===== config.mk =====
export PLATFORM = asap7
export DESIGN_NAME = wb_arb2_flat
export DESIGN_NICKNAME = d
export VERILOG_FILES = /design/src/rtl/wb_arb2_if.sv /design/src/rtl/wb_arb2.sv /design/src/flat_wrapper.sv
export SDC_FILE = /design/constraint.sdc
export NUM_CORES = 1
export LEC_CHECK = 0
export BUFFER_PORTS_ARGS = -buffer_cell BUFx2_ASAP7_75t_R
export CAP_MARGIN = 10
export CORE_ASPECT_RATIO = 0.7
export CORE_MARGIN = 1.5
export CORE_UTILIZATION = 33
export CORNER = BC
export DETAILED_ROUTE_END_ITERATION = 10
export GPL_ROUTABILITY_DRIVEN = 0
export HOLD_SLACK_MARGIN = 12.0
export PLACE_DENSITY = 0.89
export SETUP_SLACK_MARGIN = 20.0
export SLEW_MARGIN = 20
export SYNTH_ARGS = -nofsm -noshare
export SYNTH_HDL_FRONTEND = slang
export SYNTH_SLANG_ARGS = --single-unit

===== constraint.sdc =====
# times in ps, capacitances in fF
create_clock -name clk_i -period 580 [get_ports clk_i]
set_clock_uncertainty 15 [all_clocks]
set_input_delay 29 -clock clk_i [delete_from_list [all_inputs] [get_ports clk_i]]
set_output_delay 29 -clock clk_i [all_outputs]
set_load 1 [all_outputs]

===== src/rtl/wb_arb2_if.sv =====
// Two-master Wishbone arbiter bus bundle.
// slave: arbiter view; master: masters plus downstream slave.
interface wb_arb2_if;
  logic        m0_cyc_i, m0_stb_i, m0_we_i;
  logic [31:0] m0_adr_i, m0_dat_i;
  logic [3:0]  m0_sel_i;
  logic [31:0] m0_dat_o;
  logic        m0_ack_o, m0_err_o;

  logic        m1_cyc_i, m1_stb_i, m1_we_i;
  logic [31:0] m1_adr_i, m1_dat_i;
  logic [3:0]  m1_sel_i;
  logic [31:0] m1_dat_o;
  logic        m1_ack_o, m1_err_o;

  logic        s_cyc_o, s_stb_o, s_we_o;
  logic [31:0] s_adr_o, s_dat_o;
  logic [3:0]  s_sel_o;
  logic [31:0] s_dat_i;
  logic        s_ack_i;

  modport slave (
    input  m0_cyc_i, m0_stb_i, m0_we_i,
    input  m0_adr_i, m0_dat_i, m0_sel_i,
    output m0_dat_o, m0_ack_o, m0_err_o,
    input  m1_cyc_i, m1_stb_i, m1_we_i,
    input  m1_adr_i, m1_dat_i, m1_sel_i,
    output m1_dat_o, m1_ack_o, m1_err_o,
    output s_cyc_o, s_stb_o, s_we_o,
    output s_adr_o, s_dat_o, s_sel_o,
    input  s_dat_i, s_ack_i
  );

  modport master (
    output m0_cyc_i, m0_stb_i, m0_we_i,
    output m0_adr_i, m0_dat_i, m0_sel_i,
    input  m0_dat_o, m0_ack_o, m0_err_o,
    output m1_cyc_i, m1_stb_i, m1_we_i,
    output m1_adr_i, m1_dat_i, m1_sel_i,
    input  m1_dat_o, m1_ack_o, m1_err_o,
    input  s_cyc_o, s_stb_o, s_we_o,
    input  s_adr_o, s_dat_o, s_sel_o,
    output s_dat_i, s_ack_i
  );
endinterface


===== src/rtl/wb_arb2.sv =====
// Round-robin two-master Wishbone arbiter
// with per-strobe ack timeout.
module wb_arb2 #(
  parameter int unsigned TIMEOUT = 15
) (
  input logic       clk_i,
  input logic       rst_n_i,
  wb_arb2_if.slave  bus
);

  typedef enum logic [1:0] {
    IDLE = 2'd0,
    GNT0 = 2'd1,
    GNT1 = 2'd2
  } state_t;

  localparam logic [7:0] TO = TIMEOUT[7:0];

  state_t     state, state_nxt;
  logic       last, last_nxt;
  logic [7:0] cnt, cnt_nxt;

  logic req0, req1;
  logic g0, g1, gnt;
  logic cyc_g, stb_g;
  logic tp;

  always_ff @(posedge clk_i or negedge rst_n_i) begin
    if (!rst_n_i) begin
      state <= IDLE;
      last  <= 1'b1;
      cnt   <= 8'd0;
    end else begin
      state <= state_nxt;
      last  <= last_nxt;
      cnt   <= cnt_nxt;
    end
  end

  always_comb begin
    req0  = bus.m0_cyc_i & bus.m0_stb_i;
    req1  = bus.m1_cyc_i & bus.m1_stb_i;
    g0    = (state == GNT0);
    g1    = (state == GNT1);
    gnt   = g0 | g1;
    cyc_g = 1'b0;
    stb_g = 1'b0;
    unique case (1'b1)
      g0: begin
        cyc_g = bus.m0_cyc_i;
        stb_g = bus.m0_stb_i;
      end
      g1: begin
        cyc_g = bus.m1_cyc_i;
        stb_g = bus.m1_stb_i;
      end
      default: ;
    endcase
    // an ack arriving on the deadline cycle beats the timeout
    tp = gnt & (cnt == TO) & ~bus.s_ack_i;
  end

  always_comb begin
    state_nxt = state;
    last_nxt  = last;
    unique case (state)
      IDLE: begin
        if (req0 & req1)
          state_nxt = last ? GNT0 : GNT1;
        else if (req0)
          state_nxt = GNT0;
        else if (req1)
          state_nxt = GNT1;
        else
          state_nxt = IDLE;
        if (state_nxt == GNT0) last_nxt = 1'b0;
        if (state_nxt == GNT1) last_nxt = 1'b1;
      end
      GNT0, GNT1: begin
        if (!cyc_g) state_nxt = IDLE;
      end
      default: state_nxt = IDLE;
    endcase
  end

  always_comb begin
    cnt_nxt = 8'd0;
    if (gnt & stb_g & ~bus.s_ack_i & ~tp)
      cnt_nxt = cnt + 8'd1;
  end

  always_comb begin
    bus.s_cyc_o = cyc_g;
    bus.s_stb_o = stb_g & ~tp;
    bus.s_we_o  = 1'b0;
    bus.s_adr_o = '0;
    bus.s_dat_o = '0;
    bus.s_sel_o = '0;
    unique case (1'b1)
      g0: begin
        bus.s_we_o  = bus.m0_we_i;
        bus.s_adr_o = bus.m0_adr_i;
        bus.s_dat_o = bus.m0_dat_i;
        bus.s_sel_o = bus.m0_sel_i;
      end
      g1: begin
        bus.s_we_o  = bus.m1_we_i;
        bus.s_adr_o = bus.m1_adr_i;
        bus.s_dat_o = bus.m1_dat_i;
        bus.s_sel_o = bus.m1_sel_i;
      end
      default: ;
    endcase
  end

  assign bus.m0_dat_o = bus.s_dat_i;
  assign bus.m1_dat_o = bus.s_dat_i;
  assign bus.m0_ack_o = g0 & bus.m0_stb_i & bus.s_ack_i;
  assign bus.m1_ack_o = g1 & bus.m1_stb_i & bus.s_ack_i;
  assign bus.m0_err_o = g0 & tp;
  assign bus.m1_err_o = g1 & tp;

endmodule


===== src/flat_wrapper.sv =====
// flat-port wrapper written by rule: the top's interface ports become plain ports
module wb_arb2_flat 
#(
  parameter int unsigned TIMEOUT = 15
)
  (clk_i, rst_n_i, bus_m0_cyc_i, bus_m0_stb_i, bus_m0_we_i, bus_m0_adr_i, bus_m0_dat_i, bus_m0_sel_i, bus_m0_dat_o, bus_m0_ack_o, bus_m0_err_o, bus_m1_cyc_i, bus_m1_stb_i, bus_m1_we_i, bus_m1_adr_i, bus_m1_dat_i, bus_m1_sel_i, bus_m1_dat_o, bus_m1_ack_o, bus_m1_err_o, bus_s_cyc_o, bus_s_stb_o, bus_s_we_o, bus_s_adr_o, bus_s_dat_o, bus_s_sel_o, bus_s_dat_i, bus_s_ack_i);
  wb_arb2_if bus_i ();
  input logic clk_i;
  input logic rst_n_i;
  input wire logic [$bits(bus_i.m0_cyc_i)-1:0] bus_m0_cyc_i;
  input wire logic [$bits(bus_i.m0_stb_i)-1:0] bus_m0_stb_i;
  input wire logic [$bits(bus_i.m0_we_i)-1:0] bus_m0_we_i;
  input wire logic [$bits(bus_i.m0_adr_i)-1:0] bus_m0_adr_i;
  input wire logic [$bits(bus_i.m0_dat_i)-1:0] bus_m0_dat_i;
  input wire logic [$bits(bus_i.m0_sel_i)-1:0] bus_m0_sel_i;
  output wire logic [$bits(bus_i.m0_dat_o)-1:0] bus_m0_dat_o;
  output wire logic [$bits(bus_i.m0_ack_o)-1:0] bus_m0_ack_o;
  output wire logic [$bits(bus_i.m0_err_o)-1:0] bus_m0_err_o;
  input wire logic [$bits(bus_i.m1_cyc_i)-1:0] bus_m1_cyc_i;
  input wire logic [$bits(bus_i.m1_stb_i)-1:0] bus_m1_stb_i;
  input wire logic [$bits(bus_i.m1_we_i)-1:0] bus_m1_we_i;
  input wire logic [$bits(bus_i.m1_adr_i)-1:0] bus_m1_adr_i;
  input wire logic [$bits(bus_i.m1_dat_i)-1:0] bus_m1_dat_i;
  input wire logic [$bits(bus_i.m1_sel_i)-1:0] bus_m1_sel_i;
  output wire logic [$bits(bus_i.m1_dat_o)-1:0] bus_m1_dat_o;
  output wire logic [$bits(bus_i.m1_ack_o)-1:0] bus_m1_ack_o;
  output wire logic [$bits(bus_i.m1_err_o)-1:0] bus_m1_err_o;
  output wire logic [$bits(bus_i.s_cyc_o)-1:0] bus_s_cyc_o;
  output wire logic [$bits(bus_i.s_stb_o)-1:0] bus_s_stb_o;
  output wire logic [$bits(bus_i.s_we_o)-1:0] bus_s_we_o;
  output wire logic [$bits(bus_i.s_adr_o)-1:0] bus_s_adr_o;
  output wire logic [$bits(bus_i.s_dat_o)-1:0] bus_s_dat_o;
  output wire logic [$bits(bus_i.s_sel_o)-1:0] bus_s_sel_o;
  input wire logic [$bits(bus_i.s_dat_i)-1:0] bus_s_dat_i;
  input wire logic [$bits(bus_i.s_ack_i)-1:0] bus_s_ack_i;
  assign bus_i.m0_cyc_i = bus_m0_cyc_i;
  assign bus_i.m0_stb_i = bus_m0_stb_i;
  assign bus_i.m0_we_i = bus_m0_we_i;
  assign bus_i.m0_adr_i = bus_m0_adr_i;
  assign bus_i.m0_dat_i = bus_m0_dat_i;
  assign bus_i.m0_sel_i = bus_m0_sel_i;
  assign bus_m0_dat_o = bus_i.m0_dat_o;
  assign bus_m0_ack_o = bus_i.m0_ack_o;
  assign bus_m0_err_o = bus_i.m0_err_o;
  assign bus_i.m1_cyc_i = bus_m1_cyc_i;
  assign bus_i.m1_stb_i = bus_m1_stb_i;
  assign bus_i.m1_we_i = bus_m1_we_i;
  assign bus_i.m1_adr_i = bus_m1_adr_i;
  assign bus_i.m1_dat_i = bus_m1_dat_i;
  assign bus_i.m1_sel_i = bus_m1_sel_i;
  assign bus_m1_dat_o = bus_i.m1_dat_o;
  assign bus_m1_ack_o = bus_i.m1_ack_o;
  assign bus_m1_err_o = bus_i.m1_err_o;
  assign bus_s_cyc_o = bus_i.s_cyc_o;
  assign bus_s_stb_o = bus_i.s_stb_o;
  assign bus_s_we_o = bus_i.s_we_o;
  assign bus_s_adr_o = bus_i.s_adr_o;
  assign bus_s_dat_o = bus_i.s_dat_o;
  assign bus_s_sel_o = bus_i.s_sel_o;
  assign bus_i.s_dat_i = bus_s_dat_i;
  assign bus_i.s_ack_i = bus_s_ack_i;
  wb_arb2 #(.TIMEOUT(TIMEOUT)) u_core (.clk_i(clk_i), .rst_n_i(rst_n_i), .bus(bus_i));
endmodule

==> impl_metrics.toml <==
[outcome]
outcome = "finished clean"

[detailed_routing]
m3WireLength_um = 412
vias = 2974
wl_m2_um = 345
initialDrtViolationCount = 29
finalWirelength_mm = 1.22
remaining_drc_errors = 0
wl_per_cell_um = 2.90
dr.pass1.iters = 2
drtAntennaViolNets = 0
m4_length_um = 214
via_per_inst = 7.06

[global_route]
grtUsageTotal = 0.100
grt_max_degree = 72
grt.overflow.total = 0
grt_first_pass_wirelength_mm = 1.67
grt_pass1_vias = 2749

[pwr]
irDropWorstVdd_uv = 1220
power_mw = 0.130
p_per_area_mw_per_mm2 = 3510
sw_frac_of_total = 0.369
power.leakage_nw = 18.8
internal-power_mw = 0.0818
combPwrFrac = 0.680
clkPwrFrac = 0.143
p_sw_mw = 0.0479
pwr-share-seq = 0.177

[timing]
tightest_slew_ps = 163
fin_ws_ps = 292
clock.fmax_ghz = 3.47
rsz0062_at_grt = "no"
setup_tns_ps = 0
setup_viol = 0
fin_crit_sh = 0.497
drv_slew = 0
slew_headroom = 0.489
timing.final.crit_period_ps = 288
finalHoldViolCount = 0

[final_layout]
n_fill_cell = 339
drive_gt1_frac = 0.663
final_util = 0.539
antennaDiodeCount = 0
final_cell_mix = "BUFx2 (230), AO22x1 (70), DFFASRHQNx1 (11), TIEHIx1 (11), AND3x1 (9)"
regArea_um2 = 4.17
num-nets-final = 549
area_delta_synth_final_pct = 53.6
final_common_cell = "BUFx2"
multiInputGateArea_um2 = 13.8

[setup_path]
cp-start-kind = "flop"
crit_family = "flip-flops"
reg2reg_slack_ps = 374
end_kind = "output port"
critical_path_class = "reg2out"
path_max_fanout = 71
cpPeakStageDelay_ps = 58
path_buf_inv = 2
path_cells = "INVx1 -> AND2x2 -> AO22x1 -> BUFx2"
critPathSlowestCell = "DFFASRHQNx1"
crit_arrival_ps = 244
cp.required_ps = 536

[die]
dieArea_um2 = 134
core_um2 = 68.5
start_util = 0.351
die_w_um = 13.2
ioPinCount = 316
die_h_um = 10.1
fp-row-count = 25

[logic_synthesis]
netlist.area_leader.share = 0.382
yosysSeqAreaShare = 0.174
ys_seq_elements = 11
synth_area_leaders = "AO22x1 (38%), BUFx2 (24%), DFFASRHQNx1 (17%)"
synth.avg_cell_area_um2 = 0.114
ys_types = 25
synth.cell_area_um2 = 24.0
yosysTopAreaCell = "AO22x1"
yosysWarnings = 1
syn_inst = 210

[job]
drv_cap = 0

[clock_tree]
cts_buffer_depth = 2
cts-root-buf = "BUFx2"
clk_latency_ps = 30
cts_tree = "done"
postCtsSetupBuffers = 0
clkTransAtPathRegs_ps = 15
clock-sinks = 11
htree_levels = 1
numCtsBuffers = 3

[placement]
dp_slack_ps = 337
io_buffers = 219
dp_hpwl_mm = 1.06

[min_path]
hold_path_class = "in2reg"
[power groups by stage]
stage | clock network [mW] | logic [mW] | registers [mW]
final | 0.0185 | 0.0882 | 0.0229
after global routing | 0.0196 | 0.0922 | 0.0231
after CTS | 0.0185 | 0.0881 | 0.0229
after detailed placement | 0 | 0.0871 | 0.0233
after global placement | 0 | 0.0858 | 0.0232
after floorplan | 0 | 0.0507 | 0.0224
[cells in the mapped netlist, drive strengths merged]
cell / count
OR4: 2
TIEHI: 1
AOI22: 1
XOR2: 2
OA21: 1
AO21: 1
OR3: 4
NOR2: 5
INV: 5
AOI221: 1
OA211: 1
OR2: 1
NAND2: 5
AND4: 2
DFFASRHQN: 11
OAI21: 2
AND5: 1
AND3: 9
AO22: 70
BUF: 79
AND2: 5
XNOR2: 1
[flip-flops by register name, summed over array words and instances (netlist names)]
signal	cells
u_core.state	2
u_core.last	1
u_core.cnt	8
[final timing paths]
path                                    to  cells past startpoint            start
setup / recovery           bus_s_adr_o[25]                      4  u_core.state[1]
hold / removal             u_core.state[0]                      4     bus_m0_stb_i
setup reg to reg             u_core.cnt[7]                      4    u_core.cnt[0]
hold reg to reg              u_core.cnt[6]                      2    u_core.cnt[6]
max in group asynchronous      u_core.last                      4          rst_n_i
min in group asynchronous    u_core.cnt[3]                      4          rst_n_i
[cell type report]
type,instances,share of cell area
timing repair buffer,226,0.446
clock buffer,4,0.00790
tie,11,0.0130
sequential,11,0.113
multi-input combinational,114,0.374
tap,50,0.0395
inverter,5,0.00592
[logic make-up (layout without fill, tap and decap cells)]
logic type	after synthesis	in the layout	synth area share
buffers and inverters	84	235	0.249
AOI/OAI and AO/OA	77	77	0.419
xor gates and xnor gates	3	3	0.0200
other	1	11	0.00182
and+or+nand+nor	34	34	0.136
DFF	11	11	0.174
[metal layers]
metal  global-route usage  share of wire
M4                 0.0774           0.18
M7                      0              0
M3                  0.154           0.34
M2                  0.173           0.28
M5                 0.0903           0.18
M6                 0.0201          0.019
[timing repair]
item                      CTS  global route
hold buffers                7             0
hold endpoints to repair   14             0
gates resized for setup     0             0
[worst min-delay path, cell delays in order]
cell,delay [ps]
BUFx2,12
INVx1,9
OAI21x1,7
AND3x1,13
[metrics by stage]
step,cell area [µm²],instances,hold WS (ps)
2_1_floorplan,24.5,220,-11.8
3_3_place_gp,36.1,410,18.8
3_5_place_dp,36.1,410,18.8
4_1_cts,36.9,421,13.2
5_1_grt,36.9,421,12.3
6_report,36.9,421,13.3
Note: power is estimated with default switching activity, not from simulation.
